`src/rtl/toy_arb_pkg.sv`:
```
// Shared definitions for the toy memory arbiter: state encoding,
// memory direction codes and default bus widths.
package toy_arb_pkg;

  localparam int AW_DEFAULT = 8;
  localparam int DW_DEFAULT = 8;

  // Memory direction as seen on the RORW pins.
  localparam logic RORW_READ  = 1'b1;
  localparam logic RORW_WRITE = 1'b0;

  // Access sequencer states; one access walks IDLE -> ISSUE -> WAIT -> COMPLETE.
  typedef enum logic [1:0] {
    ST_IDLE     = 2'd0,
    ST_ISSUE    = 2'd1,
    ST_WAIT     = 2'd2,
    ST_COMPLETE = 2'd3
  } arb_state_e;

endpackage

```
`src/rtl/toy_rr_pick.sv`:
```
// Two-way winner select for the toy memory arbiter.
// Default build: round-robin pointer, handed to the losing port on every grant.
// With TOY_ARB_FIXED_PRIO_EN defined: port 0 always wins, no pointer exists.
module toy_rr_pick (
  input  logic clk,
  input  logic rst_n,
  input  logic req0,
  input  logic req1,
  input  logic grant,
  output logic winner
);

`ifdef TOY_ARB_FIXED_PRIO_EN
  logic unused_pick;
  assign unused_pick = clk ^ rst_n ^ grant ^ req1;

  // Port 0 wins whenever it asks; otherwise port 1 gets the slot.
  always_comb begin
    winner = ~req0;
  end
`else
  logic ptr_q;
  logic ptr_d;

  // Lone requester wins outright; a tie goes to whichever port the pointer favours.
  always_comb begin
    winner = (req0 && req1) ? ptr_q : req1;
  end

  // After each grant the pointer favours the port that just lost.
  always_comb begin
    ptr_d = ptr_q;
    if (grant) ptr_d = ~winner;
  end

  // Pointer register; reset favours port 0.
  always_ff @(posedge clk) begin
    if (!rst_n) ptr_q <= 1'b0;
    else        ptr_q <= ptr_d;
  end
`endif

endmodule

```
`src/rtl/toy_mem_arbiter.sv`:
```
// Toy machine memory arbiter: shares one synchronous memory port between
// the CPU (port 0) and the loader/debug requester (port 1). Each access is
// sequenced IDLE -> ISSUE -> WAIT(MEM_LAT) -> COMPLETE and ends with a DONE pulse.
// Optional build macro: TOY_ARB_FIXED_PRIO_EN (port 0 always wins ties).
module toy_mem_arbiter
  import toy_arb_pkg::*;
#(
  parameter int AW      = AW_DEFAULT,
  parameter int DW      = DW_DEFAULT,
  parameter int MEM_LAT = 1
) (
  input  logic          CLK,
  input  logic          RESET,
  input  logic          REQ0,
  input  logic          REQ1,
  input  logic          RORW0,
  input  logic          RORW1,
  input  logic [AW-1:0] ADDR0,
  input  logic [AW-1:0] ADDR1,
  input  logic [DW-1:0] WDATA0,
  input  logic [DW-1:0] WDATA1,
  output logic          GNT0,
  output logic          GNT1,
  output logic          DONE0,
  output logic          DONE1,
  output logic [DW-1:0] RDATA0,
  output logic [DW-1:0] RDATA1,
  output logic [AW-1:0] ADDR,
  output logic [DW-1:0] D_OUT,
  input  logic [DW-1:0] D_IN,
  output logic          MEM_EN,
  output logic          RORW,
  output logic          S0,
  output logic          S1,
  output logic          S2,
  output logic          S3
);

  localparam int CW = (MEM_LAT > 1) ? $clog2(MEM_LAT) : 1;
  localparam logic [CW-1:0] WAIT_LOAD = CW'(MEM_LAT - 1);

  arb_state_e    state_q, state_d;
  logic          winner_q, winner_d;
  logic          rorw_q, rorw_d;
  logic [AW-1:0] addr_q, addr_d;
  logic [DW-1:0] wdata_q, wdata_d;
  logic [CW-1:0] cnt_q, cnt_d;
  logic [DW-1:0] rdata0_q, rdata0_d;
  logic [DW-1:0] rdata1_q, rdata1_d;
  logic          pick_winner;
  logic          arb_go;

  // Arbitration only happens while idle; requests during an access simply wait.
  assign arb_go = (state_q == ST_IDLE) && (REQ0 || REQ1);

  toy_rr_pick u_pick (
    .clk    (CLK),
    .rst_n  (RESET),
    .req0   (REQ0),
    .req1   (REQ1),
    .grant  (arb_go),
    .winner (pick_winner)
  );

  // State register; reset abandons any access in flight.
  always_ff @(posedge CLK) begin
    if (!RESET) state_q <= ST_IDLE;
    else        state_q <= state_d;
  end

  // Next-state: fixed walk through one access, WAIT length set by the down-counter.
  always_comb begin
    state_d = state_q;
    case (state_q)
      ST_IDLE:     if (arb_go) state_d = ST_ISSUE;
      ST_ISSUE:    state_d = ST_WAIT;
      ST_WAIT:     if (cnt_q == '0) state_d = ST_COMPLETE;
      ST_COMPLETE: state_d = ST_IDLE;
      default:     state_d = ST_IDLE;
    endcase
  end

  // Request latch, wait counter and per-port read-data capture.
  always_comb begin
    winner_d = winner_q;
    rorw_d   = rorw_q;
    addr_d   = addr_q;
    wdata_d  = wdata_q;
    cnt_d    = cnt_q;
    rdata0_d = rdata0_q;
    rdata1_d = rdata1_q;
    if (arb_go) begin
      winner_d = pick_winner;
      rorw_d   = pick_winner ? RORW1  : RORW0;
      addr_d   = pick_winner ? ADDR1  : ADDR0;
      wdata_d  = pick_winner ? WDATA1 : WDATA0;
    end
    if (state_q == ST_ISSUE) begin
      cnt_d = WAIT_LOAD;
    end else if ((state_q == ST_WAIT) && (cnt_q != '0)) begin
      cnt_d = cnt_q - CW'(1);
    end
    if ((state_q == ST_WAIT) && (cnt_q == '0) && (rorw_q != RORW_WRITE)) begin
      if (winner_q) rdata1_d = D_IN;
      else          rdata0_d = D_IN;
    end
  end

  // Datapath registers; memory pins idle at read/address 0 out of reset.
  always_ff @(posedge CLK) begin
    if (!RESET) begin
      winner_q <= 1'b0;
      rorw_q   <= RORW_READ;
      addr_q   <= '0;
      wdata_q  <= '0;
      cnt_q    <= '0;
      rdata0_q <= '0;
      rdata1_q <= '0;
    end else begin
      winner_q <= winner_d;
      rorw_q   <= rorw_d;
      addr_q   <= addr_d;
      wdata_q  <= wdata_d;
      cnt_q    <= cnt_d;
      rdata0_q <= rdata0_d;
      rdata1_q <= rdata1_d;
    end
  end

  // Control outputs decoded purely from registered state.
  always_comb begin
    MEM_EN = (state_q == ST_ISSUE);
    GNT0   = (state_q != ST_IDLE) && !winner_q;
    GNT1   = (state_q != ST_IDLE) &&  winner_q;
    DONE0  = (state_q == ST_COMPLETE) && !winner_q;
    DONE1  = (state_q == ST_COMPLETE) &&  winner_q;
    S0     = (state_q == ST_IDLE);
    S1     = (state_q == ST_ISSUE);
    S2     = (state_q == ST_WAIT);
    S3     = (state_q == ST_COMPLETE);
  end

  assign ADDR   = addr_q;
  assign RORW   = rorw_q;
  assign D_OUT  = wdata_q;
  assign RDATA0 = rdata0_q;
  assign RDATA1 = rdata1_q;

endmodule

```
`config.mk`:
```
export PLATFORM = asap7
export DESIGN_NAME = toy_mem_arbiter
export DESIGN_NICKNAME = d
export VERILOG_FILES = /design/src/rtl/toy_arb_pkg.sv /design/src/rtl/toy_rr_pick.sv /design/src/rtl/toy_mem_arbiter.sv
export SDC_FILE = /design/constraint.sdc
export NUM_CORES = 1
export LEC_CHECK = 0
export CORE_MARGIN = 2
export CORE_UTILIZATION = 40
export CORNER = WC
export CTS_BUF_LIST = BUFx16f_ASAP7_75t_R
export DETAILED_ROUTE_END_ITERATION = 8
export DONT_BUFFER_PORTS = 1
export PLACE_DENSITY_LB_ADDON = 0.08
export SLEW_MARGIN = 5
export SYNTH_ARGS = -nofsm -noshare
export SYNTH_HDL_FRONTEND = slang
export SYNTH_SLANG_ARGS = --single-unit
```
`constraint.sdc`:
```
# times in ps, capacitances in fF
create_clock -name CLK -period 990 [get_ports CLK]
set_input_delay 247.5 -clock CLK [delete_from_list [all_inputs] [get_ports CLK]]
set_output_delay 247.5 -clock CLK [all_outputs]
set_load 5 [all_outputs]
```
After elaboration in Yosys (flattened, before gate mapping) --
Cells that the tools add are included.
Word-level totals: input port bits 46, output and inout port bits 42, flip-flop bits (word level) 38, logic and storage cells 43
Operators by class: add/sub/neg operators 1, eq/ne operators 5, muxes and demuxes 7, bitwise logic cells 4, reductions and logical operators 17
Operator list (number):
- two-way mux 8 bit | 2
- logical AND 1 bit | 9
- case mux 2 bit (4 select lines) | 1
- AND reduction 2 bit | 3
- equality test 2 bit, second input constant | 2
- two-way mux 2 bit | 2
- NOT 1 bit | 4
- equality test 2 x 1 -> 1 bit, second input constant | 1
- zero test 2 bit | 1
- two-way mux 1 bit | 2
- != test 2 x 1 -> 1 bit, second input constant | 1
- != test 2 bit, second input constant | 1
- nonzero test 2 bit | 1
- OR reduction 2 bit | 1
- zero test 1 bit | 1
- logical OR 1 bit | 1
- subtractor 1 bit, second input constant | 1

Longest topological paths before layout --
Gate-level depths: netlist of the first run.
depth in word-level cells 4, gate-level depth with buffers 7, mapped depth without buffers 4

Modules after synthesis --
Synthesis of the first run repeated with hierarchy kept, for this count alone.
Unflattened totals: cells, all modules 224, area total of the unflattened synthesis 29.247 um2
By module, submodules not included:
- toy_mem_arbiter | cells each 217, area an instance 28.344 um2, seq. area each 10.789 um2, instances 1
- toy_rr_pick | cells each 7, area an instance 0.904 um2, seq. area each 0.292 um2, instances 1

Least setup slack after synthesis of the first run --
OpenSTA, ideal clock, no wires.
path type register to output, from reg state_q[0], to out S1, slack 505.3 ps, path buffers 1, data required time 742.5 ps, arrival time 237.2 ps, stages on the path, launching flop included 4, cell sequence DFFHQNx1 > INVx1 > AND2x2 > BUFx2
On the way: cells in the longest elaborated chain, start to end 1
Ends and longest elaborated chain:
- from (decl) | RTL line toy_mem_arbiter.sv:42 | arb_state_e state_q, state_d;
- from (signal assigned) | RTL line toy_mem_arbiter.sv:68 | else state_q <= state_d;
- equality test 2 x 1 -> 1 bit
- to (decl) | RTL line toy_mem_arbiter.sv:34 | output logic S1,
No other way between the ends.

Worst setup path in the final report of the first run --
from reg state_q[1], to out DONE0
On the way: cells in the longest elaborated chain, start to end 2
Ends and longest elaborated chain:
- equality test 2 bit
- net S3 | RTL line toy_mem_arbiter.sv:36 | output logic S3
- logical AND 1 bit | RTL line toy_mem_arbiter.sv:135 | DONE0 = (state_q == ST_COMPLETE) && !winner_q;
- to (decl) | RTL line toy_mem_arbiter.sv:24 | output logic DONE0,
The timed path passes the listed nets, and every way through them passes these cells.

==> results of run 1 <==
-- cells by family after synthesis --
family | count (synthesis) | synth area share
buffers and inverters | 68 | 0.1710
AND/OR/NAND/NOR | 59 | 0.2182
AO/OA/AOI/OAI | 40 | 0.1982
flip-flops | 38 | 0.4126
-- path summary, 6_finish.rpt --
| path | startpoint | end |
|---|---|---|
| max reg2reg | winner_q$_SDFFE_PN0P_ | RDATA0[7]$_SDFFE_PN0P_ |
| min reg2reg | cnt_q$_SDFFE_PP0P_ | cnt_q$_SDFFE_PP0P_ |
| min | cnt_q$_SDFFE_PP0P_ | cnt_q$_SDFFE_PP0P_ |
| max | state_q[1]$_SDFFE_PN0P_ | DONE0 |
-- power groups by stage --
stage                     Combinational, mW  Clock [mW]  Sequential, mW
after detailed placement             0.0248           0          0.0450
after global placement               0.0246           0          0.0449
after CTS                            0.0249      0.0422          0.0442
after floorplan                      0.0271           0          0.0445
after global routing                 0.0257      0.0435          0.0443
final                                0.0246      0.0417          0.0441
-- sequential cells by signal, summed over array words and instances, names as in the netlist --
signal,count
u_pick.ptr_q,1
ADDR,8
cnt_q,1
D_OUT,8
RORW,1
winner_q,1
RDATA1,8
RDATA0,8
state_q,2
-- through the flow --
stage          hold slack [ps]  setup WS (ps)    util  cell area [sq um]  total power, mW
2_1_floorplan            105.3          505.3       -              26.86          0.07157
3_3_place_gp             108.3          500.8  0.4039              25.62          0.06950
3_5_place_dp             112.0          497.9  0.4039              25.62          0.06977
4_1_cts                  113.2          437.6  0.4317              27.38           0.1112
5_1_grt                  118.6          431.2  0.4317              27.38           0.1136
6_report                 113.1          440.3  0.4317              27.38           0.1105
-- cell usage after synthesis --
master    count
BUFx3        18
BUFx12f       1
NAND2x1      18
AO222x2       8
BUFx2         7
DFFHQNx1     38
OR5x1         2
NOR2x1       14
AND2x4        9
INVx1        38
AO221x1       9
OAI21x1       2
AO21x1        2
BUFx6f        4
OA21x2        1
AND3x4        1
OR3x1         1
AND2x2       13
OR2x2         1
OA211x2      18
-- final cells by class --
class                   instances  area share
inverters                      38     0.06070
clock inverters                 3    0.005857
flip-flops and latches         38      0.4047
multi-input cells              99      0.4084
well taps                      58     0.06177
clock buffers                   5     0.05857
-- worst max-delay path, delay by kind of cell, from the launching register on --
| kind | cells | cell delay, ps |
|---|---|---|
| simple gates | 2 | 134 |
| flops | 1 | 112 |
-- layer usage --
layer | part of all wire | vias up | track usage
M5 | 0.091 | 0 | 0.02562
M7 | 0 | - | 0
M3 | 0.40 | 145 | 0.07892
M2 | 0.36 | 837 | 0.09365
M4 | 0.15 | 49 | 0.03611
M6 | 0 | 0 | 0
M1 | - | 608 | -
-- cell usage in the layout, fill, tap and decap left out --
cell,n
AND2x2,13
AND2x4,9
AND3x4,1
AO21x1,2
AO221x1,9
AO222x2,8
BUFx16f,5
DFFHQNx1,38
INVx1,39
INVx2,2
NAND2x1,18
NOR2x1,14
OA211x2,18
OA21x2,1
OAI21x1,2
OR2x2,1
OR3x1,1
OR5x1,2
==> flow_summary.json, run 1 <==
{
  "rr_worst_depth": 4,
  "p_switching_uw": 31.36,
  "layout.nets": 228,
  "gp_congestion": 0.5413,
  "io-pin-count": 88,
  "fin_setup_tns_ps": 0,
  "grt.overflow.total": 0,
  "grt_pass1_vias": 1561,
  "hold_path_depth": 3,
  "clock-sinks": 38,
  "period_share": 0.5552,
  "intPower_uw": 78.76,
  "die_h_um": 12.19,
  "finalSetupViolCount": 0,
  "slew_headroom": 0.3046,
  "first_pass_iters": 3,
  "synth_cells": 205,
  "reg2reg_setup_slack_ps": 592,
  "max_freq_mhz": 1819,
  "path_max_fanout": 8,
  "power.share.clock": 0.378,
  "rsz0062_at_grt": "no",
  "cts_root_buf": "BUFx16f",
  "insertedDiodeCount": 0,
  "num_vias": 1639,
  "synthTopCellsByArea": "DFFHQNx1 41%, OA211x2 7.8%, INVx1 6.2%",
  "core_sq_um": 63.42,
  "postCtsSetupBuffers": 0,
  "route.detailed.drc": 0,
  "grt_pass1_wl_um": 888,
  "drt-initial-drc-count": 48,
  "cp.arrival_ps": 302,
  "via_per_inst": 6.801,
  "wl_m4_um": 87,
  "cts_max_level": 2,
  "worst_hold_path_type": "reg2reg",
  "fin_cells": 241,
  "start_util": 0.4234,
  "fp-row-count": 29,
  "cp_slowest_cell": "DFFHQNx1",
  "irDropWorstVdd_v": 0.001040,
  "area_growth_pct": 1.956,
  "clk_path_buf_depth": 2,
  "yosysTopAreaCell": "DFFHQNx1",
  "cp_cell_sequence": "NOR2x1, AND2x2",
  "die_w_um": 12.19,
  "avgSynthCellArea_sq_um": 0.1310,
  "powerDensity_mw_per_mm2": 4034,
  "path_clk_slew_ps": 14,
  "fin_skew_ps": 2.495,
  "hold_viol_final": 0,
  "routed_wl_um": 592,
  "post_drt_wl_per_cell_um": 2.456,
  "syn-num-nets": 251,
  "cts_tree": "done",
  "fp.dieArea_sq_um": 148.7,
  "dp.cells": 233,
  "wl_m3_um": 235,
  "drv_cap": 0,
  "multi_input_area_sq_um": 11.18,
  "status": "complete, no violations",
  "cp-end-kind": "output pin",
  "worstPathRequired_ps": 743,
  "cts_resized": 0,
  "holdBufCountCts": 0,
  "ys_seq_area_frac": 0.4126,
  "tightest_slew_ps": 222.5,
  "ys_ff_latch": 38,
  "synth_top_area_frac": 0.4126,
  "cts_buffers": 5,
  "m2_length_um": 214,
  "hpwl_um": 464.6,
  "grt_use_total": 0.04709,
  "ant_nets": 0,
  "p_comb_frac": 0.222,
  "critPathKind": "reg2out",
  "portBuffers": 0,
  "grt_max_degree": 39,
  "fillers": 319,
  "synth_area_sq_um": 26.86,
  "p_leak_nw": 336.0,
  "fin_crit_ps": 549.7,
  "slowest_delay_ps": 112,
  "p_seq_frac": 0.400,
  "ys_types": 20,
  "maxSlewViolCount": 0,
  "drive_gt1_frac": 0.3169,
  "seqCellArea_sq_um": 11.08,
  "start_kind": "flop",
  "p_sw_frac": 0.2839,
  "clock_latency_ps": 54,
  "yosys_warnings": 1
}
No activity file was read; power rests on OpenSTA's default activity.
==> run 2: changes to the inputs <==
Clock period 990 ps to 510 ps, I/O delays scaled along.
==> flow_summary.json, run 2 (synthesis results as in run 1) <==
{
  "cp.arrival_ps": 307,
  "fp.dieArea_sq_um": 148.7,
  "via_per_inst": 6.780,
  "total_power_uw": 214.3,
  "cts_root_buf": "BUFx16f",
  "slowest_delay_ps": 114,
  "post-route-util": 0.4317,
  "grt_pass1_vias": 1580,
  "final_cell_area_sq_um": 27.38,
  "cts_tree": "done",
  "clk_path_buf_depth": 2,
  "p_sw_frac": 0.2851,
  "cts_max_level": 2,
  "p_comb_frac": 0.221,
  "fin_crit_ps": 434.0,
  "p_seq_frac": 0.399,
  "critPathBufInv": 0,
  "postCtsSetupBuffers": 0,
  "m2_usage": 0.08675,
  "dp.cells": 233,
  "maxSlewViolCount": 0,
  "cts_buffers": 5,
  "fin_skew_ps": 2.569,
  "drt-initial-drc-count": 51,
  "grt.overflow.total": 0,
  "hpwl_um": 464,
  "tightest_slew_ps": 210.3,
  "route.detailed.drc": 0,
  "grt_max_degree": 39,
  "slew_headroom": 0.3429,
  "path_clk_slew_ps": 14,
  "final_cell_mix": "39 x INVx1, 38 x DFFHQNx1, 18 x NAND2x1, 18 x OA211x2, 14 x NOR2x1",
  "cp_cell_sequence": "NOR2x1, AND2x2",
  "gp_congestion": 0.5331,
  "use_m3": 0.07851,
  "holdBufCountCts": 0,
  "seqCellArea_sq_um": 11.08,
  "worst_hold_path_type": "in2reg",
  "die_h_um": 12.19,
  "cts_resized": 0,
  "core_sq_um": 63.42,
  "insertedDiodeCount": 0,
  "die_w_um": 12.19,
  "max_freq_mhz": 2304,
  "routed_wl_um": 593,
  "worstPathRequired_ps": 383,
  "p_leak_nw": 336.0,
  "post_drt_wl_per_cell_um": 2.461,
  "cp_slowest_cell": "DFFHQNx1",
  "path_max_fanout": 8,
  "multi_input_area_sq_um": 11.18,
  "ant_nets": 0,
  "grtUsagem4": 0.04275,
  "fin_cells": 241,
  "start_util": 0.4234,
  "finalSetupViolCount": 0,
  "final_common_cell": "INVx1",
  "cp-end-kind": "output pin",
  "period_share": 0.8510,
  "clock_latency_ps": 55,
  "intPower_uw": 152.9,
  "fillers": 339,
  "powerDensity_mw_per_mm2": 7826,
  "first_pass_iters": 2,
  "io-pin-count": 88,
  "fp-row-count": 29,
  "area_growth_pct": 1.956,
  "placed_area_sq_um": 25.62,
  "hold_viol_final": 0,
  "critPathKind": "reg2out",
  "grt_use_total": 0.04710,
  "grt-busiest-layer": "M2",
  "power.share.clock": 0.379,
  "fin_setup_tns_ps": 0,
  "cp_top_family": "simple AND/OR/NAND/NOR gates",
  "drive_gt1_frac": 0.3169,
  "start_kind": "flop",
  "num_vias": 1634,
  "grt_pass1_wl_um": 886,
  "status": "complete, no violations",
  "irDropWorstVdd_v": 0.001734,
  "layout.nets": 228,
  "p_switching_uw": 61.10,
  "drv_cap": 0,
  "portBuffers": 0,
  "rsz0062_at_grt": "no",
  "clock-sinks": 38
}
[run 2: worst paths after layout]
kind | from | slack (ps) | endpoint | cells past startpoint
setup reg to reg | winner_q$_SDFFE_PN0P_ | 117 | RDATA0[7]$_SDFFE_PN0P_ | 4
setup / recovery | state_q[1]$_SDFFE_PN0P_ | 76 | DONE0 | 2
hold / removal | RESET | 80 | u_pick.ptr_q$_SDFFE_PN0P_ | 1
hold reg to reg | cnt_q$_SDFFE_PP0P_ | 112 | cnt_q$_SDFFE_PP0P_ | 3
[run 2: worst reg2reg max path, delay by kind of cell (launching register included)]
kind | cells | stage delay (ps)
AO/OA/AOI/OAI | 1 | 46
AND/OR/NAND/NOR | 2 | 195
buffers and inverters | 1 | 36
flip-flops | 1 | 95
[run 2: final cells by class]
cell class / instances / area share
sequential: 38 / 0.4047
inverter: 38 / 0.06070
multi-input combinational: 99 / 0.4084
clock buffer: 5 / 0.05857
tap: 58 / 0.06177
clock inverter: 3 / 0.005857
[run 2: per-stage QoR]
step                      setup WS, ps  hold slack [ps]
after global routing             70.25            78.95
after floorplan                  136.1            105.3
after global placement           121.2            109.0
after CTS                        75.11            79.63
after detailed placement         112.8            111.0
final                            75.97            80.02
[run 2: routing by layer]
| layer | wire length, um | vias up |
|---|---|---|
| M7 | 0 | - |
| M1 | - | 608 |
| M6 | 0 | 0 |
| M4 | 94 | 54 |
| M2 | 213 | 832 |
| M5 | 58 | 0 |
| M3 | 226 | 140 |
[run 2: power groups by stage]
stage          clock, mW  combinational, mW  sequential, mW
3_3_place_gp           0             0.0476          0.0872
4_1_cts           0.0822             0.0481          0.0857
6_report          0.0813             0.0474          0.0856
2_1_floorplan          0             0.0523          0.0863
5_1_grt           0.0844             0.0498          0.0861
3_5_place_dp           0             0.0479          0.0872
